--- src/rtl/voice_allocator_if.sv ---
// Byte-stream handshake between the SPI slave (master side) and the voice allocator (slave side).
interface voice_allocator_if;
    logic       rx_valid;
    logic [7:0] rx_data;
    logic       rx_ready;
    logic       rx_overrun;

    modport master (
        output rx_valid,
        output rx_data,
        input  rx_ready,
        input  rx_overrun
    );

    modport slave (
        input  rx_valid,
        input  rx_data,
        output rx_ready,
        output rx_overrun
    );
endinterface

--- src/rtl/voice_allocator.sv ---
// MIDI note-on/off parser and polyphonic voice allocator with oldest-voice stealing.
//
// state  | meaning
// IDLE   | waiting for status, or a note byte under running status
// DATA1  | status seen, waiting for note byte
// DATA2  | note latched, waiting for velocity byte
// SCAN   | one voice examined per cycle for match / free / oldest
// COMMIT | voice registers updated, retrig/steal pulsed next cycle
module voice_allocator #(
    parameter int NUM_VOICES = 8,
    parameter int CHANNEL    = 0,
    parameter int AGE_W      = 8
) (
    input  logic                    clk,
    input  logic                    reset,
    voice_allocator_if.slave        rx,
    output logic [8*NUM_VOICES-1:0] voice_note,
    output logic [7*NUM_VOICES-1:0] voice_velocity,
    output logic [NUM_VOICES-1:0]   voice_gate,
    output logic [NUM_VOICES-1:0]   voice_retrig,
    output logic                    steal
);

    localparam int                IDX_W       = (NUM_VOICES > 2) ? $clog2(NUM_VOICES) : 1;
    localparam logic [IDX_W-1:0]  LAST_IDX    = IDX_W'(NUM_VOICES - 1);
    localparam logic [7:0]        NOTE_ON_ST  = {4'h9, 4'(CHANNEL)};
    localparam logic [7:0]        NOTE_OFF_ST = {4'h8, 4'(CHANNEL)};
    localparam logic [AGE_W-1:0]  AGE_MAX     = '1;

    typedef enum logic [2:0] {
        S_IDLE,
        S_DATA1,
        S_DATA2,
        S_SCAN,
        S_COMMIT
    } state_t;

    state_t state_q, state_d;

    logic             rs_valid_q, rs_valid_d;
    logic             rs_on_q, rs_on_d;
    logic [6:0]       note_q, note_d;
    logic [6:0]       vel_q, vel_d;
    logic             ev_on_q, ev_on_d;
    logic [IDX_W-1:0] scan_idx_q, scan_idx_d;

    logic             match_found_q, match_found_d;
    logic [IDX_W-1:0] match_idx_q, match_idx_d;
    logic             free_found_q, free_found_d;
    logic [IDX_W-1:0] free_idx_q, free_idx_d;
    logic             oldest_found_q, oldest_found_d;
    logic [IDX_W-1:0] oldest_idx_q, oldest_idx_d;
    logic [AGE_W-1:0] oldest_age_q, oldest_age_d;
    logic [NUM_VOICES-1:0] mark_q, mark_d;

    logic [NUM_VOICES-1:0][7:0]       v_note_q, v_note_d;
    logic [NUM_VOICES-1:0][6:0]       v_vel_q, v_vel_d;
    logic [NUM_VOICES-1:0]            v_gate_q, v_gate_d;
    logic [NUM_VOICES-1:0][AGE_W-1:0] v_age_q, v_age_d;
    logic [NUM_VOICES-1:0]            retrig_q, retrig_d;
    logic                             steal_q, steal_d;
    logic                             overrun_q, overrun_d;

    logic             rx_ready;
    logic             byte_take;
    logic             is_rt;
    logic             is_status;
    logic             is_data;
    logic             is_ours_on;
    logic             is_ours_off;
    logic [7:0]       rx_byte;
    logic [IDX_W-1:0] tgt_idx;
    logic             tgt_steal;

    always_comb begin
        rx_byte     = rx.rx_data;
        byte_take   = rx.rx_valid && rx_ready;
        is_rt       = rx_byte >= 8'hF8;
        is_status   = rx_byte[7] && !is_rt;
        is_data     = !rx_byte[7];
        is_ours_on  = rx_byte == NOTE_ON_ST;
        is_ours_off = rx_byte == NOTE_OFF_ST;
    end

    // State register
    always_ff @(posedge clk) begin
        if (reset) begin
            state_q <= S_IDLE;
        end else begin
            state_q <= state_d;
        end
    end

    // Next-state logic
    always_comb begin
        state_d = state_q;
        unique case (state_q)
            S_IDLE, S_DATA1, S_DATA2: begin
                if (byte_take && is_status) begin
                    state_d = (is_ours_on || is_ours_off) ? S_DATA1 : S_IDLE;
                end else if (byte_take && is_data) begin
                    if (state_q == S_DATA2) begin
                        state_d = S_SCAN;
                    end else if (state_q == S_DATA1 || rs_valid_q) begin
                        state_d = S_DATA2;
                    end
                end
            end
            S_SCAN: begin
                if (scan_idx_q == LAST_IDX) begin
                    state_d = S_COMMIT;
                end
            end
            S_COMMIT: state_d = S_IDLE;
            default:  state_d = S_IDLE;
        endcase
    end

    // Output logic
    always_comb begin
        rx_ready = (state_q == S_IDLE) || (state_q == S_DATA1) || (state_q == S_DATA2);
    end

    assign rx.rx_ready     = rx_ready;
    assign rx.rx_overrun   = overrun_q;
    assign voice_note      = v_note_q;
    assign voice_velocity  = v_vel_q;
    assign voice_gate      = v_gate_q;
    assign voice_retrig    = retrig_q;
    assign steal           = steal_q;

    // A held note is re-struck in place; otherwise fill a free voice before stealing.
    always_comb begin
        tgt_steal = 1'b0;
        if (match_found_q) begin
            tgt_idx = match_idx_q;
        end else if (free_found_q) begin
            tgt_idx = free_idx_q;
        end else begin
            tgt_idx   = oldest_idx_q;
            tgt_steal = oldest_found_q;
        end
    end

    always_comb begin
        rs_valid_d     = rs_valid_q;
        rs_on_d        = rs_on_q;
        note_d         = note_q;
        vel_d          = vel_q;
        ev_on_d        = ev_on_q;
        scan_idx_d     = scan_idx_q;
        match_found_d  = match_found_q;
        match_idx_d    = match_idx_q;
        free_found_d   = free_found_q;
        free_idx_d     = free_idx_q;
        oldest_found_d = oldest_found_q;
        oldest_idx_d   = oldest_idx_q;
        oldest_age_d   = oldest_age_q;
        mark_d         = mark_q;
        v_note_d       = v_note_q;
        v_vel_d        = v_vel_q;
        v_gate_d       = v_gate_q;
        v_age_d        = v_age_q;
        retrig_d       = '0;
        steal_d        = 1'b0;
        overrun_d      = rx.rx_valid && !rx_ready;

        unique case (state_q)
            S_IDLE, S_DATA1, S_DATA2: begin
                if (byte_take && is_status) begin
                    rs_valid_d = is_ours_on || is_ours_off;
                    rs_on_d    = is_ours_on;
                end else if (byte_take && is_data) begin
                    if (state_q == S_DATA2) begin
                        vel_d          = rx_byte[6:0];
                        ev_on_d        = rs_on_q && (rx_byte[6:0] != 7'd0);
                        scan_idx_d     = '0;
                        match_found_d  = 1'b0;
                        free_found_d   = 1'b0;
                        oldest_found_d = 1'b0;
                        mark_d         = '0;
                    end else if (state_q == S_DATA1 || rs_valid_q) begin
                        note_d = rx_byte[6:0];
                    end
                end
            end
            S_SCAN: begin
                scan_idx_d = scan_idx_q + IDX_W'(1);
                if (v_gate_q[scan_idx_q] && v_note_q[scan_idx_q] == {1'b0, note_q}) begin
                    mark_d[scan_idx_q] = 1'b1;
                    if (!match_found_q) begin
                        match_found_d = 1'b1;
                        match_idx_d   = scan_idx_q;
                    end
                end
                if (!v_gate_q[scan_idx_q] && !free_found_q) begin
                    free_found_d = 1'b1;
                    free_idx_d   = scan_idx_q;
                end
                // Strict compare keeps the lowest index on equal ages.
                if (v_gate_q[scan_idx_q] &&
                    (!oldest_found_q || v_age_q[scan_idx_q] > oldest_age_q)) begin
                    oldest_found_d = 1'b1;
                    oldest_idx_d   = scan_idx_q;
                    oldest_age_d   = v_age_q[scan_idx_q];
                end
            end
            S_COMMIT: begin
                if (ev_on_q) begin
                    for (int i = 0; i < NUM_VOICES; i++) begin
                        if (IDX_W'(i) == tgt_idx) begin
                            v_vel_d[i]  = vel_q;
                            v_age_d[i]  = '0;
                            retrig_d[i] = 1'b1;
                            if (!match_found_q) begin
                                v_note_d[i] = {1'b0, note_q};
                                v_gate_d[i] = 1'b1;
                            end
                        end else if (v_gate_q[i] && v_age_q[i] != AGE_MAX) begin
                            v_age_d[i] = v_age_q[i] + AGE_W'(1);
                        end
                    end
                    steal_d = tgt_steal;
                end else begin
                    v_gate_d = v_gate_q & ~mark_q;
                end
            end
            default: ;
        endcase
    end

    always_ff @(posedge clk) begin
        if (reset) begin
            rs_valid_q     <= 1'b0;
            rs_on_q        <= 1'b0;
            note_q         <= '0;
            vel_q          <= '0;
            ev_on_q        <= 1'b0;
            scan_idx_q     <= '0;
            match_found_q  <= 1'b0;
            match_idx_q    <= '0;
            free_found_q   <= 1'b0;
            free_idx_q     <= '0;
            oldest_found_q <= 1'b0;
            oldest_idx_q   <= '0;
            oldest_age_q   <= '0;
            mark_q         <= '0;
            v_note_q       <= '0;
            v_vel_q        <= '0;
            v_gate_q       <= '0;
            v_age_q        <= '0;
            retrig_q       <= '0;
            steal_q        <= 1'b0;
            overrun_q      <= 1'b0;
        end else begin
            rs_valid_q     <= rs_valid_d;
            rs_on_q        <= rs_on_d;
            note_q         <= note_d;
            vel_q          <= vel_d;
            ev_on_q        <= ev_on_d;
            scan_idx_q     <= scan_idx_d;
            match_found_q  <= match_found_d;
            match_idx_q    <= match_idx_d;
            free_found_q   <= free_found_d;
            free_idx_q     <= free_idx_d;
            oldest_found_q <= oldest_found_d;
            oldest_idx_q   <= oldest_idx_d;
            oldest_age_q   <= oldest_age_d;
            mark_q         <= mark_d;
            v_note_q       <= v_note_d;
            v_vel_q        <= v_vel_d;
            v_gate_q       <= v_gate_d;
            v_age_q        <= v_age_d;
            retrig_q       <= retrig_d;
            steal_q        <= steal_d;
            overrun_q      <= overrun_d;
        end
    end

endmodule

--- src/flat_wrapper.sv ---
// flat-port wrapper written by rule: the top's interface ports become plain ports
module voice_allocator_flat 
#(
    parameter int NUM_VOICES = 8,
    parameter int CHANNEL    = 0,
    parameter int AGE_W      = 8
)
  (clk, reset, voice_note, voice_velocity, voice_gate, voice_retrig, steal, rx_rx_valid, rx_rx_data, rx_rx_ready, rx_rx_overrun);
  voice_allocator_if rx_i ();
  input  logic clk;
  input  logic reset;
  output logic [8*NUM_VOICES-1:0] voice_note;
  output logic [7*NUM_VOICES-1:0] voice_velocity;
  output logic [NUM_VOICES-1:0] voice_gate;
  output logic [NUM_VOICES-1:0] voice_retrig;
  output logic steal;
  input wire logic [$bits(rx_i.rx_valid)-1:0] rx_rx_valid;
  input wire logic [$bits(rx_i.rx_data)-1:0] rx_rx_data;
  output wire logic [$bits(rx_i.rx_ready)-1:0] rx_rx_ready;
  output wire logic [$bits(rx_i.rx_overrun)-1:0] rx_rx_overrun;
  assign rx_i.rx_valid = rx_rx_valid;
  assign rx_i.rx_data = rx_rx_data;
  assign rx_rx_ready = rx_i.rx_ready;
  assign rx_rx_overrun = rx_i.rx_overrun;
  voice_allocator #(.NUM_VOICES(NUM_VOICES), .CHANNEL(CHANNEL), .AGE_W(AGE_W)) u_core (.clk(clk), .reset(reset), .rx(rx_i), .voice_note(voice_note), .voice_velocity(voice_velocity), .voice_gate(voice_gate), .voice_retrig(voice_retrig), .steal(steal));
endmodule
--- config.mk ---
export PLATFORM = asap7
export DESIGN_NAME = voice_allocator_flat
export DESIGN_NICKNAME = d
export VERILOG_FILES = /design/src/rtl/voice_allocator_if.sv /design/src/rtl/voice_allocator.sv /design/src/flat_wrapper.sv
export SDC_FILE = /design/constraint.sdc
export NUM_CORES = 1
export LEC_CHECK = 0
export BUFFER_PORTS_ARGS = -buffer_cell BUFx3_ASAP7_75t_R
export CORE_MARGIN = 1
export CORE_UTILIZATION = 60
export CORNER = WC
export DETAILED_ROUTE_END_ITERATION = 7
export GPL_ROUTABILITY_DRIVEN = 0
export PLACE_DENSITY = 0.82
export SKIP_LAST_GASP = 1
export SLEW_MARGIN = 20
export SYNTH_ARGS = -nofsm -noshare
export SYNTH_HDL_FRONTEND = slang
export SYNTH_SLANG_ARGS = --single-unit
--- constraint.sdc ---
# times in ps, capacitances in fF
create_clock -name clk -period 710 [get_ports clk]
set_clock_uncertainty 10 [all_clocks]
set_input_delay 142 -clock clk [delete_from_list [all_inputs] [get_ports clk]]
set_output_delay 142 -clock clk [all_outputs]
set_load 2 [all_outputs]
==> results of run 1 <==
final timing paths:
| check | slack, ps | start | to |
|---|---|---|---|
| setup / recovery | 18 | u_core.scan_idx_q[2]$_SDFFE_PP0P_ | u_core.oldest_idx_q[0]$_SDFFE_PP0P_ |
| hold / removal | 12 | rx_rx_valid | u_core.rx.rx_overrun$_SDFF_PP0_ |
| setup reg to reg | 18 | u_core.scan_idx_q[2]$_SDFFE_PP0P_ | u_core.oldest_idx_q[0]$_SDFFE_PP0P_ |
| hold reg to reg | 79 | u_core.v_age_q[55]$_SDFFE_PP0P_ | u_core.v_age_q[55]$_SDFFE_PP0P_ |
cells in the mapped netlist, drive strengths merged, types with 16 or more instances:
cell and number:
XNOR2 17, NAND2 133, AND2 54, DFFHQN 245
OR4 32, OA21 48, OR3 50, AOI21 22
OA211 197, XOR2 16, INV 219, BUF 230
AO21 108, AND3 51, OR2 27, OAI21 19
NOR2 50
critical path, cell delays in order, from the launching register on:
cell and delay, ps:
DFFHQNx1 118, INVx1 50, AND2x2 52, OA211x2 57, OR4x1 68, XOR2x2 57
AND5x1 61, AOI211x1 49, BUFx2 63, AO21x1 39, OA211x2 53
state kept, by name, summed over array words and instances (netlist names), 3 cells and up:
signal                 flops
u_core.v_age_q            64
u_core.note_q              7
u_core.scan_idx_q          3
u_core.voice_retrig        8
u_core.oldest_idx_q        3
u_core.oldest_age_q        8
u_core.vel_q               7
u_core.voice_velocity     56
u_core.match_idx_q         3
u_core.mark_q              8
u_core.voice_gate          8
u_core.free_idx_q          3
u_core.voice_note         56
u_core.state_q             3
per-stage QoR:
step           cells  cell area (um^2)  hold WS [ps]
6_report        1705               198          11.5
2_1_floorplan   1571               188          72.3
4_1_cts         1701               197          8.06
5_1_grt         1705               198          4.61
3_3_place_gp    1647               189          78.2
3_5_place_dp    1647               189          79.2
where the power goes:
group,switching [mW],internal (mW),leakage [nW]
Clock,0.113,0.155,139
Combinational,0.0128,0.00682,2370
Sequential,0.000556,0.323,615
Total,0.126,0.485,3120
final cells by class:
| type | instances | area, um^2 | share of cell area, % |
|---|---|---|---|
| Clock buffer | 54 | 7.71 | 3.89 |
| Inverter | 219 | 9.64 | 4.86 |
| Multi-Input combinational cell | 869 | 88.8 | 44.8 |
| Sequential cell | 245 | 71.5 | 36.1 |
| Tap cell | 130 | 3.79 | 1.91 |
| Tie cell | 8 | 0.350 | 0.177 |
| Timing Repair Buffer | 180 | 16.4 | 8.29 |
logic make-up (layout without fill, tap and decap cells):
group                    count (synthesis)  count (layout)
AO/OA/AOI/OAI                          409             409
AND/OR/NAND/NOR                        425             425
buffers and inverters                  449             453
other                                    1               8
flip-flops                             245             245
adder cells (fa/ha/maj)                  2               2
XOR/XNOR                                33              33
per-layer routing:
metal | global-route usage [%] | vias up | routed length (um)
M5 | 2.36 | 0 | 119
M3 | 25.5 | 973 | 2010
M1 | - | 5093 | -
M2 | 29.1 | 7231 | 1430
M7 | 0 | - | 0
M6 | 0 | 0 | 0
M4 | 2.32 | 166 | 476
==> results.yml, run 1 <==
layout:
  num_antenna_cells: 0
  area_growth_pct: 5.88
  layout_commonest_cell: "DFFHQNx1"
  final_cell_mix: "DFFHQNx1 (243), INVx1 (217), OA211x2 (197), BUFx3 (144), NAND2x1 (132)"
  nets: 1564
  fillerInstances: 1632
  finish.utilization_pct: 64.2
  drive_gt1_share_pct: 38.7
setup_path:
  crit_type: "reg -> reg"
  cp_max_fo: 9
  worstPathArrival_ps: 816
  rr_worst_depth: 10
  cp-end-kind: "register"
  crit_required_ps: 835
  cp-start-kind: "register"
pwr:
  powerDensity_nw_per_um2: 3100
  p_leak_nw: 3120
  power_mw: 0.614
  ir_drop_mv: 1.09
synth:
  yosys.cell_types.count: 40
  synth_comb_area_leader: "compound AO/OA/AOI/OAI gates"
  ys_warn_count: 1
  syn_area_um2: 187
  seq_area_frac_synth_pct: 38.2
  async_reset_ff_share_pct: 0
  ys_ff_latch: 245
  synthTopCellsByArea: "DFFHQNx1 (38%), OA211x2 (12%), BUFx2 (8.4%), NAND2x1 (6.2%), INVx1 (5.1%)"
  ys.flop_type: "DFFHQNx1"
  syn_avg_cell_area_um2: 0.120
  synth-simple-area-share_pct: 20.7
  synth_compound_gate_area_share_pct: 23.8
  synth_top_area_share_pct: 38.2
  yosys.area.top_type: "DFFHQNx1"
  syn_inst: 1564
  synth_fa_ha_area_share_pct: 0.140
  synth-xor-area-share_pct: 2.83
clock_network:
  postCtsSetupRepairBufs: 0
  cts_tree: "built"
  ctsHoldBuffers: 0
  clock_path_buffers: 3
  h-tree-depth: 1
  clock-sinks: 245
  cts_buffers: 30
  ctsResizeCount: 0
  clk_latency_ps: 149
  clk_pin_slew_worst_paths_ps: 24
  root_buffer: "BUFx4"
worst_hold_path:
  min_delay_path_depth: 2
  hold_path_class: "in -> reg"
drt:
  drc: 0
  drtPass1Iterations: 4
  vias: 13463
  wl_per_cell_um: 2.37
  viasPerCell: 7.90
  drtIter0Drc: 458
  drt.antenna.violating_nets: 0
  wl_um: 4040
floorplanning:
  die_x_um: 19.7
  boundaryPins: 150
  start_util_pct: 60.6
  dieArea_um2: 387
  core-area_um2: 309
  die_h_um: 19.7
  fp-row-count: 65
timing:
  period_share_pct: 97.4
  slew_violations: 0
  slew_headroom_pct: 34.6
  worst_pin_slew_ps: 209
  setup_slack_ps: 18.3
  setup_viol: 0
  min_period_ps: 692
  fmax_mhz: 1450
  hold_viol_final: 0
  setup_tns_ps: 0
  rsz0062_at_grt: "false"
run:
  cap_violations: 0
grt:
  grt_max_degree: 102
  grt_util_all_layers_pct: 12.2
  overflow: 0
  grt_pass1_wl_um: 6160
  grt_pass1_vias: 12039
placement:
  place_ws_ps: 41.6
  dp_hpwl_um: 2870
  io_buffers: 141
status:
  outcome: "completed"
Power figures use the tool's default switching activity.
==> inputs of run 2 (changes only) <==
Settings changed: CORE_ASPECT_RATIO set to 1.2.
==> run 2 against run 1 <==
Against the previous run: critical path depth stayed put; global-route usage is 0.22 points lower; combinational power is 6% lower; total power is 1.9% lower; cell count is 0.53% higher; core utilization is 0.18 points lower; via count is 2.8% lower; final area is 0.43% lower.
==> results.yml, run 2 (synthesis results as in run 1) <==
setup_path:
  cp-start-kind: "register"
  crit_chain: "BUFx3, NAND2x1, OA211x2, OR4x1, XOR2x2, AND5x1, AOI211x1, BUFx6f, AO21x1, OA211x2"
  cp_max_fo: 25
  slowest_delay_ps: 105
  rr_worst_depth: 10
  crit_type: "reg -> reg"
  cp_slowest_cell: "DFFHQNx3"
  cp-end-kind: "register"
  crit_family: "compound AO/OA/AOI/OAI gates"
  critPathMostFrequentCell: "OA211x2"
  cp.depth: 10
  reg2reg_setup_slack_ps: 6
  worstPathArrival_ps: 835
  reg2reg_from: "u_core.scan_idx_q[0]$_SDFFE_PP0P_"
  r2r_end: "u_core.oldest_idx_q[1]$_SDFFE_PP0P_"
  cp.buffers_inverters: 2
  crit_required_ps: 841
drt:
  drtPass1Iterations: 4
  wl_um: 3970
  route.m3.wl_um: 2080
  drtIter0Drc: 376
  wl_per_cell_um: 2.31
  viasPerCell: 7.64
  vias: 13091
  m4_length_um: 405
  drc: 0
  drt.antenna.violating_nets: 0
  m2_length_um: 1370
timing:
  slew_headroom_pct: 26.2
  rsz0062_at_grt: "false"
  setup_slack_ps: 6.30
  fmax_mhz: 1420
  min_period_ps: 704
  slew_violations: 0
  period_share_pct: 99.1
  setup_tns_ps: 0
  worst_pin_slew_ps: 236
  setup_viol: 0
  hold_viol_final: 0
clock_network:
  root_buffer: "BUFx4"
  h-tree-depth: 1
  clk_pin_slew_worst_paths_ps: 24
  clock-sinks: 245
  cts_tree: "built"
  clk_latency_ps: 151
  ctsResizeCount: 0
  clock_path_buffers: 3
  cts_buffers: 29
placement:
  io_buffers: 141
  place_ws_ps: 19.5
  dp_hpwl_um: 2940
layout:
  area_growth_pct: 5.42
  final_cell_mix: "DFFHQNx1 (243), INVx1 (217), OA211x2 (197), BUFx3 (144), NAND2x1 (132)"
  regMostFlops: "u_core.v_age_q"
  num_antenna_cells: 0
  nets: 1562
  drive_gt1_share_pct: 38.5
  layout_commonest_cell: "DFFHQNx1"
  largest_register_ffs: 64
  fillerInstances: 1619
grt:
  overflow: 0
  grt_pass1_vias: 11768
  grt_max_degree: 63
  grt_pass1_wl_um: 6070
  grt_util_all_layers_pct: 12.0
floorplanning:
  core-area_um2: 308
  dieArea_um2: 387
  die_x_um: 18.1
  boundaryPins: 150
  die_h_um: 21.4
  fp-row-count: 71
  start_util_pct: 60.7
pwr:
  p_clk_share_pct: 42.8
  power.internal_mw: 0.473
  powerDensity_nw_per_um2: 3050
  switching_share_pct: 21.0
  pwr-share-seq_pct: 53.8
  p_leak_nw: 3100
  switchingPower_mw: 0.127
  p_comb_share_pct: 3.4
  ir_drop_mv: 1.83
worst_hold_path:
  hold_path_class: "in -> reg"
  min_delay_path_depth: 2
  hold_start: "rx_rx_data[1]"
  min_to: "u_core.vel_q[1]$_SDFFE_PP0P_"
status:
  outcome: "completed"
run:
  cap_violations: 0
run 2: worst register-to-register path, delay by kind of cell (launching register included):
family                 cells  stage delay, ps
buffers and inverters      2             137
XOR/XNOR                   1              59
AND/OR/NAND/NOR            3             163
AO/OA/AOI/OAI              4             222
flip-flops                 1             105
run 2: through the flow:
step                cells  hold slack (ps)  power [mW]  util, %  area (um^2)
global route         1714             20.3       0.614     64.0          197
global placement     1661             82.4       0.356     61.6          190
finish               1714             32.5       0.602     64.0          197
floorplan            1571             72.3       0.354        -          188
CTS                  1713             2.85       0.602     64.0          197
detailed placement   1661             82.4       0.356     61.6          190
run 2: how the worst max path moves through the flow:
stage	slack, ps	from	endpoint
floorplan	56	u_core.scan_idx_q[1]$_SDFFE_PP0P_	u_core.oldest_idx_q[0]$_SDFFE_PP0P_
global placement	25	u_core.scan_idx_q[0]$_SDFFE_PP0P_	u_core.oldest_idx_q[0]$_SDFFE_PP0P_
detailed placement	19	u_core.scan_idx_q[0]$_SDFFE_PP0P_	u_core.oldest_age_q[5]$_SDFFE_PP0P_
CTS	14	u_core.scan_idx_q[0]$_SDFFE_PP0P_	u_core.oldest_idx_q[0]$_SDFFE_PP0P_
global route	0.8	u_core.scan_idx_q[0]$_SDFFE_PP0P_	u_core.oldest_idx_q[2]$_SDFFE_PP0P_
finish	6	u_core.scan_idx_q[0]$_SDFFE_PP0P_	u_core.oldest_idx_q[1]$_SDFFE_PP0P_
run 2: power groups by stage:
stage	Clock, mW	Sequential (mW)	Combinational [mW]
floorplan	0	0.335	0.0183
detailed placement	0	0.335	0.0203
CTS	0.258	0.324	0.0204
global route	0.269	0.324	0.0215
global placement	0	0.335	0.0202
finish	0.258	0.324	0.0206
run 2: layout make-up:
type | instances | area (um^2) | area share, %
clock buffers | 49 | 7.07 | 3.58
clock inverters | 3 | 0.262 | 0.133
inverters | 219 | 9.64 | 4.88
multi-input cells | 869 | 88.8 | 45.0
flip-flops and latches | 245 | 71.5 | 36.2
well taps | 142 | 4.14 | 2.10
tie cells | 8 | 0.350 | 0.177
repair buffers | 179 | 15.6 | 7.90
run 2: timing repair:
item | 4_1_cts | 5_1_grt
setup endpoints to repair | 0 | 3
setup buffers | 0 | 0
hold endpoints to repair | 0 | 1
hold buffers | 0 | 1
run 2: layer usage:
layer	up-vias	GRT usage [%]	part of all wire, %
M7	-	0	0
M6	0	0	0
M5	2	2.29	2.7
M4	141	2.48	10
M3	845	26.5	52
M2	7015	26.7	35
M1	5088	-	-
==> inputs of run 3 (changes only) <==
--- a/config.mk
+++ b/config.mk
@@ -10,3 +10,3 @@
 export CORE_MARGIN = 1
-export CORE_UTILIZATION = 60
+export CORE_UTILIZATION = 62
 export CORNER = WC
@@ -14,3 +14,3 @@
 export GPL_ROUTABILITY_DRIVEN = 0
-export PLACE_DENSITY = 0.82
+export PLACE_DENSITY = 0.84
 export SKIP_LAST_GASP = 1
==> constraint.sdc (replaced) <==
# times in ps, capacitances in fF
create_clock -name clk -period 910 [get_ports clk]
set_clock_uncertainty 10 [all_clocks]
set_input_delay 91 -clock clk [delete_from_list [all_inputs] [get_ports clk]]
set_output_delay 91 -clock clk [all_outputs]
set_load 2 [all_outputs]
==> run 3 against run 2 <==
Against the previous run: global-route usage grew 0.44 points; first-iteration DRC count rose by 4.0%; register-to-register slack better by 130 ps; largest cell class unchanged; clock-buffer cell count down 1; worst hold slack got worse by 22 ps; fmax fell by 9.6%; wire length grew 1.7%; sequential cell count did not move; critical path depth decreased by 1; via count up 2.2%; critical path type unchanged; cell count decreased by 0.35%; non-clock buffer count decreased by 3.
==> results.yml, run 3 (synthesis results as in run 1) <==
timing:
  period_share_pct: 85.6
  hold_viol_final: 0
  slew_headroom_pct: 28.5
  setup_slack_ps: 131
  rsz0062_at_grt: "false"
  fmax_mhz: 1280
  setup_viol: 0
  min_period_ps: 779
  slew_violations: 0
  setup_tns_ps: 0
  fin_hold_ws_ps: 10.1
  worst_pin_slew_ps: 229
drt:
  drc: 0
  vias: 13375
  wl_um: 4040
  drt.antenna.violating_nets: 0
  drtPass1Iterations: 5
  drtIter0Drc: 391
  wl_per_cell_um: 2.36
  viasPerCell: 7.83
clock_network:
  clock_path_buffers: 3
  clk_latency_ps: 152
  cts_buffers: 29
  h-tree-depth: 1
  cts_tree: "built"
  root_buffer: "BUFx4"
  clk_pin_slew_worst_paths_ps: 25
  ctsResizeCount: 0
  clock-sinks: 245
setup_path:
  crit_type: "reg -> reg"
  cp.buffers_inverters: 1
  critPathMostFrequentCell: "OA211x2"
  cp_slowest_cell: "DFFHQNx1"
  cp_max_fo: 14
  crit_required_ps: 1027
  slowest_delay_ps: 122
  crit_chain: "INVx1, AND2x2, OA211x2, OR4x1, XOR2x2, AND5x1, AOI211x1, NAND2x2, OA211x2"
  cp-end-kind: "register"
  worstPathArrival_ps: 896
  crit_family: "simple AND/OR/NAND/NOR gates"
  cp-start-kind: "register"
layout:
  layout_commonest_cell: "DFFHQNx1"
  regMostFlops: "u_core.v_age_q"
  instances_no_fill: 1708
  num_antenna_cells: 0
  largest_register_ffs: 64
  area_growth_pct: 5.34
  drive_gt1_share_pct: 38.4
  nets: 1559
  final_cell_mix: "DFFHQNx1 (243), INVx1 (217), OA211x2 (197), BUFx3 (145), NAND2x1 (132)"
status:
  outcome: "completed"
floorplanning:
  fp-row-count: 70
  core-area_um2: 299
  start_util_pct: 62.6
  die_x_um: 17.9
  die_h_um: 21.0
  dieArea_um2: 376
  boundaryPins: 150
pwr:
  ir_drop_mv: 1.25
  p_leak_nw: 3090
  powerDensity_nw_per_um2: 2370
worst_hold_path:
  hold_path_class: "in -> reg"
grt:
  grt_pass1_vias: 12023
  overflow: 0
  grt_util_all_layers_pct: 12.5
  grt_max_degree: 82
  grt_pass1_wl_um: 6140
placement:
  place_inst: 1639
  dp_hpwl_um: 2930
  io_buffers: 141
  place_ws_ps: 128
run:
  cap_violations: 0
==> run 3: layer usage <==
layer / share of wire (%) / vias up / global-route usage, % / wire length, um
M4: 11 / 149 / 2.45 / 438
M5: 2.7 / 0 / 2.29 / 107
M2: 33 / 7166 / 27.0 / 1320
M6: 0 / 0 / 0 / 0
M1: - / 5081 / - / -
M7: 0 / - / 0 / 0
M3: 54 / 979 / 28.2 / 2170
==> run 3: layout make-up <==
cell class                      count  area, um^2
Fill cell                        1510         102
Multi-Input combinational cell    869        88.8
Sequential cell                   245        71.5
Timing Repair Buffer              176        15.7
Inverter                          219        9.64
Clock buffer                       48        6.90
Tap cell                          140        4.08
Tie cell                            8       0.350
Clock inverter                      3       0.262
==> run 3: final timing paths <==
path                                           from                                  end  slack [ps]  cells past startpoint
hold / removal                        rx_rx_data[5]         u_core.vel_q[5]$_SDFFE_PP0P_          10                      3
setup / recovery  u_core.scan_idx_q[2]$_SDFFE_PP0P_  u_core.oldest_idx_q[1]$_SDFFE_PP0P_         131                      9
setup reg to reg  u_core.scan_idx_q[2]$_SDFFE_PP0P_  u_core.oldest_idx_q[1]$_SDFFE_PP0P_         131                      9
hold reg to reg     u_core.v_age_q[39]$_SDFFE_PP0P_      u_core.v_age_q[39]$_SDFFE_PP0P_          77                      1
==> run 3: what timing repair did <==
action	CTS	global route
hold endpoints to repair	19	8
setup buffers	0	0
setup endpoints to repair	0	0
hold buffers	10	4
==> run 3: worst register-to-register path: stages, from the launching register on <==
cell and delay, ps:
DFFHQNx1 122, INVx1 93, AND2x2 68, OA211x2 58, OR4x1 70, XOR2x2 58
AND5x1 61, AOI211x1 83, NAND2x2 75, OA211x2 57
==> run 3: where the power goes <==
part	internal, mW	switching [mW]
clock network	0.109	0.0887
registers	0.252	0.000518
logic	0.00477	0.00999
==> run 3: through the flow <==
| step | power [mW] | cell area (um^2) | util [%] |
|---|---|---|---|
| after detailed placement | 0.278 | 188 | 62.9 |
| after global routing | 0.477 | 197 | 66.0 |
| after global placement | 0.278 | 188 | 62.9 |
| after CTS | 0.467 | 196 | 65.5 |
| after floorplan | 0.276 | 188 | - |
| final | 0.468 | 197 | 66.0 |
